[src/rtl/wb_master_pkg.sv]
// Shared types and constants for the Wishbone pattern master.
// Holds:
//   - the FSM state type;
//   - the cycle-type (CTI) codes;
//   - the data-pattern key and the pattern generator used for writes and read compares.
package wb_master_pkg;

  typedef enum logic [2:0] {
    StIdle,
    StWaitInit,
    StWrBurst,
    StWrGap,
    StRdBurst,
    StRdGap,
    StDone
  } state_e;

  localparam logic [2:0]  CTI_INCR    = 3'b010;
  localparam logic [2:0]  CTI_EOB     = 3'b111;
  localparam logic [31:0] PATTERN_KEY = 32'hA5A5_5A5A;

  // Data word tied to its own address, so a misrouted beat reads back wrong.
  function automatic logic [31:0] gen_pattern(input logic [25:0] addr);
    return {6'b0, addr} ^ PATTERN_KEY;
  endfunction

endpackage

[src/rtl/wb_pattern_chk.sv]
// Read-data checker for the Wishbone pattern master.
// It compares each acknowledged read beat with the expected pattern for its address.
// It also keeps a saturating mismatch count and the address of the first mismatch.
// Ports:
//   clk_i, rst_ni      clock, asynchronous active-low reset
//   clear_i            start of a new run; clears count and captured address
//   chk_en_i           a read beat is acknowledged this cycle
//   addr_i, rd_data_i  beat address and returned data
//   err_cnt_o          mismatch count, saturates at 16'hFFFF
//   first_err_addr_o   address of the first mismatch since clear_i
module wb_pattern_chk
  import wb_master_pkg::*;
(
  input  logic        clk_i,
  input  logic        rst_ni,
  input  logic        clear_i,
  input  logic        chk_en_i,
  input  logic [25:0] addr_i,
  input  logic [31:0] rd_data_i,
  output logic [15:0] err_cnt_o,
  output logic [25:0] first_err_addr_o
);

  logic [15:0] err_cnt_q, err_cnt_d;
  logic [25:0] first_q, first_d;
  logic        mismatch;

  always_comb begin
    err_cnt_d = err_cnt_q;
    first_d   = first_q;
    mismatch  = chk_en_i && (rd_data_i != gen_pattern(addr_i));
    if (clear_i) begin
      err_cnt_d = '0;
      first_d   = '0;
    end else if (mismatch) begin
      if (err_cnt_q != 16'hFFFF) err_cnt_d = err_cnt_q + 16'd1;
      if (err_cnt_q == 16'h0000) first_d = addr_i;
    end
  end

  always_ff @(posedge clk_i or negedge rst_ni) begin
    if (!rst_ni) begin
      err_cnt_q <= '0;
      first_q   <= '0;
    end else begin
      err_cnt_q <= err_cnt_d;
      first_q   <= first_d;
    end
  end

  assign err_cnt_o        = err_cnt_q;
  assign first_err_addr_o = first_q;

endmodule

[src/rtl/wb_pattern_master.sv]
// Wishbone memory test master.
// After start_i and SDRAM init it runs two phases:
//   - writes NUM_BURSTS incrementing bursts of BURST_LEN address-derived words;
//   - reads the same bursts back and compares them.
// Each burst is followed by one idle cycle.
// Optional feature (macro WB_MASTER_TIMEOUT_EN): an 8-bit stall watchdog.
// The watchdog aborts the run to DONE with timeout_o set after 255 unacknowledged strobe cycles.
// Without the macro, the master waits forever for ack and timeout_o is 0.
// Ports:
//   wb_clk_i, wb_rst_i (async, active-low)
//   start_i, sdr_init_done                                  control inputs
//   wb_cyc_o/stb_o/we_o/addr_o/dat_o/sel_o/cti_o            Wishbone request
//   wb_ack_i, wb_dat_i                                      Wishbone response
//   busy_o, done_o, err_cnt_o, first_err_addr_o, timeout_o  status
module wb_pattern_master
  import wb_master_pkg::*;
#(
  parameter logic [25:0] BASE_ADDR  = 26'h0,
  parameter int unsigned BURST_LEN  = 8,
  parameter int unsigned NUM_BURSTS = 16
) (
  input  logic        wb_clk_i,
  input  logic        wb_rst_i,
  input  logic        start_i,
  input  logic        sdr_init_done,
  output logic        wb_cyc_o,
  output logic        wb_stb_o,
  output logic        wb_we_o,
  output logic [25:0] wb_addr_o,
  output logic [31:0] wb_dat_o,
  output logic [3:0]  wb_sel_o,
  output logic [2:0]  wb_cti_o,
  input  logic        wb_ack_i,
  input  logic [31:0] wb_dat_i,
  output logic        busy_o,
  output logic        done_o,
  output logic [15:0] err_cnt_o,
  output logic [25:0] first_err_addr_o,
  output logic        timeout_o
);

  localparam logic [3:0] LastBeat  = 4'(BURST_LEN - 1);
  localparam logic [7:0] LastBurst = 8'(NUM_BURSTS - 1);

  state_e      state_q, state_d;
  logic [3:0]  beat_q, beat_d;
  logic [7:0]  burst_q, burst_d;
  logic        in_burst, last_beat, start_run, wdog_expired;
  logic [23:0] beat_idx;
  logic [25:0] beat_addr;

  always_comb begin
    in_burst  = (state_q == StWrBurst) || (state_q == StRdBurst);
    last_beat = (beat_q == LastBeat);
    start_run = start_i && ((state_q == StIdle) || (state_q == StDone));
    beat_idx  = 24'(32'(burst_q) * BURST_LEN + 32'(beat_q));
    beat_addr = BASE_ADDR + {beat_idx, 2'b00};
  end

`ifdef WB_MASTER_TIMEOUT_EN
  logic [7:0] wdog_q, wdog_d;
  logic       timeout_q, timeout_d;

  // Counts consecutive stalled strobe cycles; wdog_q==254 marks the 255th.
  always_comb begin
    wdog_d       = '0;
    wdog_expired = in_burst && !wb_ack_i && (wdog_q == 8'd254);
    if (in_burst && !wb_ack_i) wdog_d = wdog_q + 8'd1;
    timeout_d = timeout_q;
    if (start_run) timeout_d = 1'b0;
    else if (wdog_expired) timeout_d = 1'b1;
  end

  always_ff @(posedge wb_clk_i or negedge wb_rst_i) begin
    if (!wb_rst_i) begin
      wdog_q    <= '0;
      timeout_q <= 1'b0;
    end else begin
      wdog_q    <= wdog_d;
      timeout_q <= timeout_d;
    end
  end

  assign timeout_o = timeout_q;
`else
  assign wdog_expired = 1'b0;
  assign timeout_o    = 1'b0;
`endif

  always_comb begin
    state_d = state_q;
    beat_d  = beat_q;
    burst_d = burst_q;
    unique case (state_q)
      StIdle, StDone: begin
        if (start_run) begin
          state_d = StWaitInit;
          beat_d  = '0;
          burst_d = '0;
        end
      end
      StWaitInit: begin
        if (sdr_init_done) state_d = StWrBurst;
      end
      StWrBurst, StRdBurst: begin
        if (wdog_expired) begin
          state_d = StDone;
        end else if (wb_ack_i) begin
          if (last_beat) begin
            beat_d  = '0;
            state_d = (state_q == StWrBurst) ? StWrGap : StRdGap;
          end else begin
            beat_d = beat_q + 4'd1;
          end
        end
      end
      StWrGap: begin
        if (burst_q == LastBurst) begin
          burst_d = '0;
          state_d = StRdBurst;
        end else begin
          burst_d = burst_q + 8'd1;
          state_d = StWrBurst;
        end
      end
      StRdGap: begin
        if (burst_q == LastBurst) begin
          burst_d = '0;
          state_d = StDone;
        end else begin
          burst_d = burst_q + 8'd1;
          state_d = StRdBurst;
        end
      end
      default: state_d = StIdle;
    endcase
  end

  always_ff @(posedge wb_clk_i or negedge wb_rst_i) begin
    if (!wb_rst_i) begin
      state_q <= StIdle;
      beat_q  <= '0;
      burst_q <= '0;
    end else begin
      state_q <= state_d;
      beat_q  <= beat_d;
      burst_q <= burst_d;
    end
  end

  // Request outputs are decoded from state only, so reset forces them to 0 at once.
  always_comb begin
    wb_cyc_o  = in_burst;
    wb_stb_o  = in_burst;
    wb_we_o   = (state_q == StWrBurst);
    wb_sel_o  = in_burst ? 4'hF : 4'h0;
    wb_addr_o = in_burst ? beat_addr : '0;
    wb_dat_o  = (state_q == StWrBurst) ? gen_pattern(beat_addr) : '0;
    wb_cti_o  = in_burst ? (last_beat ? CTI_EOB : CTI_INCR) : 3'b000;
    busy_o    = (state_q != StIdle) && (state_q != StDone);
    done_o    = (state_q == StDone);
  end

  wb_pattern_chk u_chk (
    .clk_i            (wb_clk_i),
    .rst_ni           (wb_rst_i),
    .clear_i          (start_run),
    .chk_en_i         ((state_q == StRdBurst) && wb_ack_i),
    .addr_i           (beat_addr),
    .rd_data_i        (wb_dat_i),
    .err_cnt_o        (err_cnt_o),
    .first_err_addr_o (first_err_addr_o)
  );

endmodule

[config.mk]
export PLATFORM = ihp-sg13g2
export DESIGN_NAME = wb_pattern_master
export DESIGN_NICKNAME = d
export VERILOG_FILES = /design/src/rtl/wb_master_pkg.sv /design/src/rtl/wb_pattern_chk.sv /design/src/rtl/wb_pattern_master.sv
export SDC_FILE = /design/constraint.sdc
export NUM_CORES = 1
export LEC_CHECK = 0
export BUFFER_PORTS_ARGS = -buffer_cell sg13g2_buf_2
export CAP_MARGIN = 0
export CORE_AREA = 35 35 162 140
export CTS_CLUSTER_SIZE = 6
export DETAILED_ROUTE_END_ITERATION = 10
export DIE_AREA = 0 0 197 175
export GPL_TIMING_DRIVEN = 0
export PLACE_DENSITY = 0.77
export SETUP_SLACK_MARGIN = 0.4
export SYNTH_ARGS = -nofsm -noshare
export SYNTH_HDL_FRONTEND = slang
export SYNTH_SLANG_ARGS = --single-unit
[constraint.sdc]
create_clock -name wb_clk_i -period 1.65 [get_ports wb_clk_i]
set_input_delay 0.33 -clock wb_clk_i [delete_from_list [all_inputs] [get_ports wb_clk_i]]
set_output_delay 0.33 -clock wb_clk_i [all_outputs]
set_load 0.1 [all_outputs]
* After elaboration in Yosys (flattened, before gate mapping)
Cells that the tools add are included.
Word-level totals: logic and storage cells 73, output and inout port bits 113, input bits 37, flip-flop bits (word level) 57
Operators by class: bitwise operators 1, $add $sub $neg 4, equal/unequal tests 15, muxes and demuxes 26, reduce and logical (&&, ||, !) cells 22
Operators by type and width (count):
- 26-bit 2-to-1 mux | 3
- 16-bit 2-to-1 mux | 3
- 32-bit 2-to-1 mux | 1
- 32-bit != test | 1
- 3-bit 2-to-1 mux | 8
- 16-bit by 1-bit adder with 16-bit output, second input constant | 1
- 16-bit zero test | 1
- 4-bit 2-to-1 mux | 4
- 8-bit 2-to-1 mux | 2
- 16-bit != test, second input constant | 1
- 7-bit NOT with 16-bit output | 1
- 8-bit case mux with 2 select lines | 1
- 3-bit case mux with 5 select lines | 1
- 14-bit 2-to-1 mux | 1
- 11-bit by 4-bit adder with 12-bit output | 1
- 2-bit nonzero test | 5
- 3-bit equality test, second input constant | 3
- 8-bit by 1-bit adder with 8-bit output, second input constant | 1
- 8-bit by 4-bit equality test with 1-bit output, second input constant | 1
- 2-bit != test, second input constant | 4
- 4-bit case mux with 2 select lines | 1
- 3-bit by 2-bit equality test with 1-bit output, second input constant | 2
- 2-bit AND reduction | 3
- 2-bit OR reduction | 3
- 11 further kinds | 15

* Longest topological paths before layout
Gate-level depths: netlist of the first run.
depth after elaboration 6, gate-level depth with buffers 9, gate-level depth less buffers 7

* Hierarchy
Synthesis of the first run repeated with hierarchy kept, for this count alone.
Second synthesis, totals: cell total of the unflattened synthesis 446, area, all modules 6495.6 um^2
Modules (own cells, without submodules):
- wb_pattern_chk | area each 4204.0 um^2, times used 1, seq. area each 2057.5 um^2, cells each 253
- wb_pattern_master | area each 2291.6 um^2, times used 1, seq. area each 734.8 um^2, cells each 193

* Worst setup path after synthesis of the first run
Ideal clock, no wire load.
path kind register to output, from register state_q[2], to output port wb_cti_o[2], arrival time 2.008 ns, buffers on the path 2, slack -0.688 ns, stages on the path, launching flop included 7, data required time 1.320 ns, cell sequence dfrbpq_1 -> xor2_1 -> nand2b_1 -> buf_1 -> inv_1 -> and2_1 -> buf_1
Between the ends: cells in the longest elaborated chain, start to end 3, elaborated cells between the ends (all ways) 4, those cells by class eq/ne (2); mux (1); reduce/logical (1)
Ends and longest elaborated chain:
- from (decl) | line wb_pattern_master.sv:45 | state_e state_q, state_d;
- from (signal assigned) | line wb_pattern_master.sv:141 | state_q <= StIdle;
- from (signal assigned) | line wb_pattern_master.sv:145 | state_q <= state_d;
- 3-bit by 2-bit equality test with 1-bit output or 3-bit equality test (tied branches) | line wb_pattern_master.sv:53 | in_burst = (state_q == StWrBurst) || (state_q == StRdBurst);
- 1-bit logical OR (*) | line wb_pattern_master.sv:53
- via wb_cyc_o | line wb_pattern_master.sv:26 | output logic wb_cyc_o,
- 3-bit 2-to-1 mux (*) | line wb_pattern_master.sv:159 | wb_cti_o = in_burst ? (last_beat ? CTI_EOB : CTI_INCR) : 3'b000;
- to (decl) | line wb_pattern_master.sv:32 | output logic [2:0] wb_cti_o,
The timed path passes the listed nets; every way through them passes the cells marked *.

* Worst setup path in the final report of the first run
from register beat_q[2], to register u_chk.err_cnt_q[6] (netlist: u_chk.err_cnt_o[6])
Between the ends: cells in the longest elaborated chain, start to end 6
Ends and longest elaborated chain:
- from (decl) | line wb_pattern_master.sv:46 | logic [3:0] beat_q, beat_d;
- from (signal assigned) | line wb_pattern_master.sv:146 | beat_q <= beat_d;
- 11-bit by 4-bit adder with 12-bit output (*) | line wb_pattern_master.sv:56 | beat_idx = 24'(32'(burst_q) * BURST_LEN + 32'(beat_q));
- 7-bit NOT with 16-bit output (no line)
- 32-bit != test (*) | line wb_pattern_chk.sv:31 | mismatch = chk_en_i && (rd_data_i != gen_pattern(addr_i));
- 1-bit logical AND (*) | line wb_pattern_chk.sv:31
- 2-bit nonzero test (no line) (*)
- 2-bit AND reduction (no line) (*)
- to (signal assigned) | line wb_pattern_chk.sv:46 | err_cnt_q <= err_cnt_d;
- to (decl) | line wb_pattern_chk.sv:24 | logic [15:0] err_cnt_q, err_cnt_d;
Every way passes the cells marked *; elsewhere a longest branch is shown, timed or not. A chain may end at the register's enable or synchronous reset.

==> results of run 1 <==
-- cells in the final DEF, fill, tap and decap left out, drive strengths merged, types with 3 or more instances in the layout --
master	n
buf	334
dfrbpq	43
tielo	39
nor2	37
and2	32
o21ai	27
nand2	22
nand3	19
inv	19
mux2	18
a21oi	17
nand4	16
nor3	15
xnor2	13
xor2	11
or3	11
nor4	9
nor2b	5
nand2b	4
or2	4
and4	4
or4	3
a21o	3
-- kinds of logic (layout without fill, tap and decap cells) --
logic type      count (synthesis)  count (layout)
compound gates                 49              49
other cells                     1              39
buf+inv                        93             353
mux                            18              18
flops                          43              43
simple gates                  185             185
xor+xnor                       24              24
-- report_power, final --
part           internal [mW]  switching, mW
Combinational           4.28           3.97
Sequential              1.56          0.111
Clock                  0.224          0.314
-- how the worst max path moves through the flow --
stage,to,slack (ns)
6_report,u_chk.err_cnt_o[6]$_DFFE_PN0P_,-0.46
4_1_cts,u_chk.first_err_addr_o[9]$_DFFE_PN0P_,-0.15
5_1_grt,u_chk.err_cnt_o[6]$_DFFE_PN0P_,-0.47
2_1_floorplan,u_chk.first_err_addr_o[3]$_DFFE_PN0P_,0.05
3_5_place_dp,u_chk.first_err_addr_o[9]$_DFFE_PN0P_,-0.71
3_3_place_gp,u_chk.first_err_addr_o[9]$_DFFE_PN0P_,-0.30
-- registers in the layout (all words and copies together) (netlist names) --
register / count
u_chk.err_cnt_o: 16
beat_q: 4
burst_q: 8
u_chk.first_err_addr_o: 12
state_q: 3
-- routing by layer --
layer   global-route usage [%]  vias to the layer above  share of wire (%)
Metal1                       -                     1935                  -
Metal2                    23.6                     2431                 43
Metal3                    14.0                      593                 41
Metal4                    1.53                       72                 15
Metal5                       0                        -                1.3
-- timing repair --
item	CTS	global route
endpoints found under the setup margin	85	86
resized for setup	230	84
setup buffers	48	55
pin swaps	36	52
-- through the flow --
stage                     worst slack, ns  hold WS, ns  cells  TNS, ns
after floorplan                    0.0527        0.298    451        0
after global placement             -0.295        0.315    561    -7.07
after detailed placement           -0.710        0.320    592   -23.63
after CTS                          -0.153        0.319    656    -3.93
after global routing               -0.470        0.353    711   -17.37
final                              -0.457        0.342    711   -14.62
-- critical path: cells and delay by family, from the launching register on --
kind	cells	cell delay (ns)
flops	1	0.30
compound gates	3	0.34
buf+inv	3	0.39
xor+xnor	1	0.20
simple gates	3	0.74
-- cell type report --
class                           count  area (um^2)  area share (%)
Timing Repair Buffer              244         4530            38.5
Multi-Input combinational cell    276         3080            26.2
Sequential cell                    43         2140            18.2
Buffer                             79         1420            12.1
Tie cell                           39          283            2.41
Clock buffer                       11          145            1.23
Inverter                           14          136            1.16
Clock inverter                      5         27.2           0.231
==> reports/qor.csv, run 1 <==
metric,value,unit
run_status,"complete, but fails checks",
failed_checks,setup timing,
route.metal3.wl,14100,um
crit_start,beat_q[2]$_DFFE_PN0P_,
rr_startpoint,beat_q[2]$_DFFE_PN0P_,
critPathKind,flop to flop,
fmax,0.475,GHz
min_to,u_chk.err_cnt_o[9]$_DFFE_PN0P_,
rsz0062_at_grt,true,
rows,27,
clk_path_buf_depth,2,
critPathRequiredTime,1.76,ns
drv_slew,0,
max_stage_delay,0.30,ns
tap_cells,0,
fillers,218,
worstPathMaxFanout,8,
final_nets,743,
synth_area_leaders,"dfrbpq_1 (37%), buf_1 (9.0%), mux2_1 (5.8%), and2_1 (5.1%), nor2_1 (4.7%)",
synth_compound_area_share,8.12,%
antenna_left,0,
period_needed,2.11,ns
cts_hold_buffers,0,
ys_ff_latch,43,
cts_buffers,9,
cts.sink_count,43,
grt_pass1_vias,4093,
syn_avg_cell_area,13.7,um^2
synthTopCellsByCount,"buf_1 (70), dfrbpq_1 (43), nor2_1 (37)",
drive_gt1_share,41.4,%
place_hpwl,15500,um
synth_area_leader_cell,dfrbpq_1,
grt_max_degree,9,
initial_core_util,43.7,%
synth-xor-area-share,6.16,%
place_area,7620,um^2
path_clk_slew,0.05,ns
reg2reg_to,u_chk.err_cnt_o[6]$_DFFE_PN0P_,
maxCapViolCount,0,
synthesis.area,5650,um^2
timing.final.ws_setup,-0.457,ns
fin_skew,0.0106,ns
wl_metal2,14500,um
route.detailed.drc,0,
track_usage,9.50,%
cp_cell_sequence,xor2_1 > nand4_1 > nor4_2 > o21ai_1 > nor4_2 > buf_4 > buf_8 > buf_1 > o21ai_1 > a21oi_1,
power.total,10.5,mW
clk_latency,0.25,ns
power.density,889,nW/um^2
post-route-util,91.0,%
synthDistinctLibCells,30,
endpoint_kind,flop,
slew_headroom,86.8,%
syn_to_final_growth,108,%
p_leak,277,nW
setup-violations-final,59,
ir_drop,0.0180,V
vias_per_cell,7.08,
grt_pass1_wl,35800,um
worstMarginPinSlew,0.331,ns
cp-start-kind,flop,
syn_inst,413,
final_area,11800,um^2
synth.top_cell.area_share,37.3,%
wl,34000,um
fp.dieW,197,um
ys.flop_type,dfrbpq_1,
wl_per_cell,47.9,um
dr.pass1.iters,5,
yosysMostFrequentCell,buf_1,
worstPathArrival,2.22,ns
hold_depth,2,
synth_comb_area_leader,simple AND/OR/NAND/NOR gates,
route.metal4.wl,4940,um
yosys.area_share.simple,30.4,%
ys.warnings.count,1,
die-area,34500,um^2
muxShareOfSynthArea,5.78,%
cts_tree,built,
period_share,128,%
io_pins,150,
hold_violations,0,
ys_seq_area_share,37.3,%
drv_fanout,0,
antenna_cells,0,
portBuffers,110,
hp-start,u_chk.err_cnt_o[9]$_DFFE_PN0P_,
htreeDepth,3,
die_y,175,um
cts_root_buf,buf_4,
overflow,0,
antenna_found_initial,0,
rrSetupSlack,-0.46,ns
crit_path_top_delay_cell,dfrbpq_2,
drtIter0Drc,696,
r2r_cells,10,
vias,5031,
core,12900,um^2
gp_routability_congestion,0.599,
hp-class,flop to flop,
Note: power is estimated with default switching activity, not from simulation.
==> run 2, diff against run 1 <==
==> constraint.sdc (replaced) <==
create_clock -name wb_clk_i -period 1.65 [get_ports wb_clk_i]
set_input_delay 0.2475 -clock wb_clk_i [delete_from_list [all_inputs] [get_ports wb_clk_i]]
set_output_delay 0.2475 -clock wb_clk_i [all_outputs]
set_load 0.1 [all_outputs]
==> run 2 against run 1 <==
Compared with the run above:
- the run still ends with setup timing unresolved
- clock skew up 0.0064 ns
- worst hold slack worse by 0.081 ns
- sequential share of layout area rose by 0.57 points
- sequential power barely moved
- worst setup slack got worse by 0.0098 ns
- register-to-register slack is essentially flat
- power down 3.6%
- largest cell class unchanged
- largest power group unchanged
- highest routed layer unchanged
==> reports/qor.csv, run 2 (synthesis results as in run 1) <==
metric,value,unit,change
run_status,"complete, but fails checks",,
failed_checks,setup timing,,
timing.final.ws_setup,-0.467,ns,-0.00984 ns
die_y,175,um,unchanged
switchingPower,4.32,mW,-1.7%
power_switching_share,42.9,%,+0.84 points
path_buf_inv,3,,unchanged
wl_metal2,14600,um,+0.54%
power_frac_comb,78.2,%,-0.7 points
route.metal4.wl,6010,um,+22%
p_leak,285,nW,+2.9%
hp-class,input port to flop,,
route.detailed.drc,0,,unchanged
crit_family,simple AND/OR/NAND/NOR gates,,
power.total,10.1,mW,-3.6%
rsz0062_at_grt,true,,
vias,5058,,+0.54%
cp-start-kind,flop,,
cp_common_cell,nand4_1,,
p_seq_share,16.4,%,+0.4 points
gr-usage-metal3,12.4,%,-1.6 points
drv_fanout,0,,unchanged
drtIter0Drc,653,,-6.2%
layout_commonest_cell,buf_1,,
gp_routability_congestion,0.611,,+1.9%
largest_reg_flops,16,,unchanged
use_metal4,1.99,%,+0.46 points
io_pins,150,,unchanged
worstPathArrival,2.25,ns,+0.03 ns
post-route-util,88.0,%,-2.9 points
htreeDepth,3,,unchanged
p_int,5.76,mW,-5.0%
dr.pass1.iters,4,,-1
maxCapViolCount,0,,unchanged
grt_max_degree,9,,unchanged
grt_pass1_wl,35200,um,-1.7%
fin_skew,0.0170,ns,+0.00643 ns
period_needed,2.12,ns,+0.00984 ns
tap_cells,0,,unchanged
cts_tree,built,,
period_share,128,%,+0.60 points
antenna_found_initial,0,,unchanged
die-area,34500,um^2,unchanged
core,12900,um^2,unchanged
wl,33900,um,-0.36%
cts_hold_buffers,0,,unchanged
p_clk_share,5.4,%,+0.2 points
endpoint_kind,flop,,
vias_per_cell,7.12,,+0.68%
place_hpwl,15400,um,-1.2%
rows,27,,unchanged
route.metal3.wl,12900,um,-8.6%
clk_latency,0.25,ns,about the same
clk_path_buf_depth,2,,unchanged
final_cell_mix,"buf_1 (117), buf_2 (92), buf_16 (60)",,
cts_root_buf,buf_4,,
drive_gt1_share,40.0,%,-1.4 points
antenna_left,0,,unchanged
cts_buffers,9,,unchanged
antenna_cells,0,,unchanged
grt_pass1_vias,4055,,-0.93%
crit_path_top_delay_cell,nand4_1,,
hold_violations,0,,unchanged
slew_headroom,86.4,%,-0.42 points
drv_slew,0,,unchanged
grt_util_metal2,24.5,%,+0.91 points
fp.dieW,197,um,unchanged
initial_core_util,43.7,%,unchanged
grt.busiest_layer,Metal2,,
cts.sink_count,43,,unchanged
power.density,885,nW/um^2,-0.43%
setup-violations-final,44,,-25%
final_nets,742,,-0.13%
ir_drop,0.0296,V,+65%
track_usage,9.34,%,-0.16 points
worstMarginPinSlew,0.342,ns,+0.0105 ns
critPathKind,flop to flop,,
syn_to_final_growth,101,%,
wl_per_cell,47.8,um,-0.22%
cp_cell_sequence,buf_2 > nand4_1 > nor3_2 > xnor2_1 > nand4_1 > nor4_2 > or4_1 > buf_8 > buf_1 > mux2_1,,
worstPathMaxFanout,8,,unchanged
fmax,0.472,GHz,-0.46%
portBuffers,110,,unchanged
max_stage_delay,0.25,ns,-0.05 ns
critPathRequiredTime,1.78,ns,+0.02 ns
overflow,0,,unchanged
path_clk_slew,0.06,ns,about the same
run 2: cell count changes in the layout (fill, tap and decap cells not counted), sizes merged:
cell  before  now
buf      334  333
run 2: per-layer routing:
layer / vias to the layer above / share of wire, %
Metal2: 2410 / 43
Metal3: 662 / 38
Metal1: 1933 / -
Metal4: 53 / 18
Metal5: - / 1.1
run 2: worst reg2reg max path, stage by stage, from the launching register on:
cell	delay (ns)
dfrbpq_1	0.20
buf_2	0.14
nand4_1	0.25
nor3_2	0.21
xnor2_1	0.14
nand4_1	0.22
nor4_2	0.24
or4_1	0.21
buf_8	0.11
buf_1	0.10
mux2_1	0.18
run 2: cell type report:
cell class              instances  area, um^2
plain buffers                  79        1380
clock buffers                  11         145
clock inverters                 5        27.2
fillers                       261        1550
inverters                      14         134
multi-input cells             276        3060
flip-flops and latches         43        2140
tie cells                      39         283
repair buffers                243        4210
run 2: power groups by stage:
stage	clock network (mW)	logic (mW)	registers, mW
after global placement	0	3.59	1.64
after global routing	0.575	8.01	1.66
final	0.547	7.88	1.65
after floorplan	0	2.88	1.70
after CTS	0.489	5.96	1.62
after detailed placement	0	3.70	1.65
run 2: metrics by stage:
step / area [um^2] / setup slack, ns / instances / hold WS, ns / setup TNS (ns)
after floorplan: 6270 / 0.0756 / 451 / 0.298 / 0
after global placement: 7270 / -0.226 / 561 / 0.315 / -5.08
after detailed placement: 7490 / -0.678 / 591 / 0.318 / -19.36
after CTS: 10100 / -0.141 / 670 / 0.238 / -2.78
after global routing: 11400 / -0.535 / 710 / 0.242 / -16.50
final: 11400 / -0.467 / 710 / 0.262 / -13.69
run 2: worst paths after layout:
path                                                start                                     to  slack (ns)  cells past startpoint
setup / recovery                   burst_q[5]$_DFFE_PN0P_  u_chk.first_err_addr_o[5]$_DFFE_PN0P_       -0.47                     10
hold / removal                              sdr_init_done                 state_q[0]$_DFFE_PN0P_        0.26                      3
setup reg to reg                   burst_q[5]$_DFFE_PN0P_  u_chk.first_err_addr_o[5]$_DFFE_PN0P_       -0.47                     10
hold reg to reg            u_chk.err_cnt_o[7]$_DFFE_PN0P_         u_chk.err_cnt_o[7]$_DFFE_PN0P_        0.37                      2
max in group asynchronous                        wb_rst_i                  beat_q[1]$_DFFE_PN0P_        0.80                      3
min in group asynchronous                        wb_rst_i  u_chk.first_err_addr_o[4]$_DFFE_PN0P_        0.43                      2
run 2: timing repair:
item / CTS / global route
gates resized for setup: 213 / 83
pin swaps: 40 / 30
setup endpoints to repair: 85 / 86
setup buffers: 63 / 40
==> run 3, diff against run 2 <==
RECOVER_POWER = 100   (was default)
==> run 3 against run 2 <==
Compared with the run above:
- the run still ends with setup timing unresolved
- sequential share of layout area rose by 0.12 points
- die area did not move
- largest power group unchanged
- clock power barely moved
- worst setup slack improved by 0.011 ns
- cell count did not move
- sequential power barely moved
- register-to-register slack barely moved
==> reports/qor.csv, run 3 (synthesis results as in run 1) <==
metric,value,unit,change
antenna_found_initial,0,,unchanged
endpoint_kind,flop,,
fmax,0.475,GHz,+0.51%
vias_per_cell,7.09,,-0.53%
final_nets,742,,unchanged
hp-class,input port to flop,,
cts_tree,built,,
run_status,"complete, but fails checks",,
largest_reg_flops,16,,unchanged
rr_startpoint,burst_q[5]$_DFFE_PN0P_,,
dp.cells,591,,unchanged
rsz0062_at_grt,true,,
grt_max_degree,9,,unchanged
setup-violations-final,47,,+6.8%
portBuffers,110,,unchanged
antenna_left,0,,unchanged
drv_fanout,0,,unchanged
track_usage,9.34,%,unchanged
r2r_cells,10,,unchanged
ir_drop,0.0295,V,-0.28%
slew_headroom,81.7,%,-4.7 points
grt_pass1_wl,35200,um,unchanged
syn_to_final_growth,100,%,
route.detailed.drc,0,,unchanged
final_cells,710,,unchanged
drive_gt1_share,36.1,%,-3.9 points
rrSetupSlack,-0.46,ns,about the same
cts_buffers,9,,unchanged
io_pins,150,,unchanged
reg2reg_to,u_chk.first_err_addr_o[5]$_DFFE_PN0P_,,
wl,33800,um,-0.42%
gp_routability_congestion,0.611,,unchanged
worstPathArrival,2.23,ns,-0.02 ns
drv_slew,0,,unchanged
place_hpwl,15400,um,unchanged
crit_end,u_chk.first_err_addr_o[5]$_DFFE_PN0P_,,
htreeDepth,3,,unchanged
cp-start-kind,flop,,
period_share,128,%,-0.64 points
hold_depth,3,,unchanged
core,12900,um^2,unchanged
failed_checks,setup timing,,
maxCapViolCount,0,,unchanged
path_clk_slew,0.05,ns,about the same
layout_commonest_cell,buf_1,,
overflow,0,,unchanged
worstMarginPinSlew,0.460,ns,+0.118 ns
cts_root_buf,buf_4,,
die-area,34500,um^2,unchanged
hold_violations,0,,unchanged
vias,5031,,-0.53%
drtIter0Drc,610,,-6.6%
power.density,889,nW/um^2,+0.48%
fin_skew,0.0191,ns,+0.00213 ns
p_leak,284,nW,-0.24%
timing.final.ws_setup,-0.456,ns,+0.0106 ns
final_cell_mix,"buf_1 (144), buf_2 (66), buf_16 (60)",,
die_y,175,um,unchanged
wl_per_cell,47.6,um,-0.42%
critPathRequiredTime,1.78,ns,about the same
fp.dieW,197,um,unchanged
worst_hold_slack,0.267,ns,+0.00500 ns
crit_start,burst_q[5]$_DFFE_PN0P_,,
clk_latency,0.25,ns,about the same
post-route-util,87.5,%,-0.55 points
dr.pass1.iters,5,,+1
critPathKind,flop to flop,,
cts_hold_buffers,0,,unchanged
worstPathMaxFanout,8,,unchanged
initial_core_util,43.7,%,unchanged
clk_path_buf_depth,2,,unchanged
cts.sink_count,43,,unchanged
rows,27,,unchanged
period_needed,2.11,ns,-0.0106 ns
tap_cells,0,,unchanged
grt_pass1_vias,4055,,unchanged
antenna_cells,0,,unchanged
[run 3: cell types whose count changed in the layout (fill, tap and decap cells not counted)]
| cell | before | now |
|---|---|---|
| buf_8 | 45 | 44 |
| buf_1 | 117 | 144 |
| nor3_2 | 5 | 4 |
| nor3_1 | 10 | 11 |
| buf_2 | 92 | 66 |
[run 3: metrics by stage]
| stage | total power, mW | instance area (um^2) | setup WS (ns) | TNS (ns) |
|---|---|---|---|---|
| detailed placement | 5.35 | 7490 | -0.678 | -19.36 |
| CTS | 8.07 | 10100 | -0.141 | -2.78 |
| floorplan | 4.58 | 6270 | 0.0756 | 0 |
| global placement | 5.23 | 7270 | -0.226 | -5.08 |
| finish | 10.1 | 11300 | -0.456 | -13.29 |
| global route | 10.2 | 11300 | -0.535 | -16.54 |
[run 3: layout make-up]
type / instances / area (um^2)
multi-input cells: 276 / 3050
fillers: 283 / 1620
tie cells: 39 / 283
inverters: 14 / 134
plain buffers: 79 / 1380
clock buffers: 11 / 145
clock inverters: 5 / 27.2
repair buffers: 243 / 4150
flip-flops and latches: 43 / 2140
[run 3: what timing repair did]
| action | in CTS | in global routing |
|---|---|---|
| pin swaps | 40 | 30 |
| gates resized for setup | 213 | 83 |
| endpoints found under the setup margin | 85 | 86 |
| setup buffers | 63 | 40 |
[run 3: worst min path at each step]
stage,from,endpoint,slack (ns)
3_3_place_gp,burst_q[2]$_DFFE_PN0P_,burst_q[2]$_DFFE_PN0P_,0.31
2_1_floorplan,burst_q[2]$_DFFE_PN0P_,burst_q[2]$_DFFE_PN0P_,0.30
3_5_place_dp,state_q[1]$_DFFE_PN0P_,state_q[1]$_DFFE_PN0P_,0.32
6_report,sdr_init_done,state_q[0]$_DFFE_PN0P_,0.27
5_1_grt,sdr_init_done,state_q[0]$_DFFE_PN0P_,0.24
4_1_cts,wb_ack_i,beat_q[0]$_DFFE_PN0P_,0.24
[run 3: metal layers]
layer | routed length (um) | up-vias | GRT usage [%]
Metal2 | 14500 | 2388 | 24.5
Metal4 | 5980 | 63 | 1.99
Metal1 | - | 1934 | -
Metal3 | 12900 | 646 | 12.4
Metal5 | 356 | - | 0
[run 3: critical path: stages (launching register included)]
cell	delay (ns)
dfrbpq_1	0.20
buf_2	0.14
nand4_1	0.25
nor3_2	0.21
xnor2_1	0.14
nand4_1	0.23
nor4_2	0.23
or4_1	0.21
buf_8	0.11
buf_1	0.10
mux2_1	0.18
[run 3: power by group]
group | internal, mW | switching [mW]
combinational | 3.97 | 3.90
clock | 0.225 | 0.320
sequential | 1.55 | 0.101
total | 5.75 | 4.32
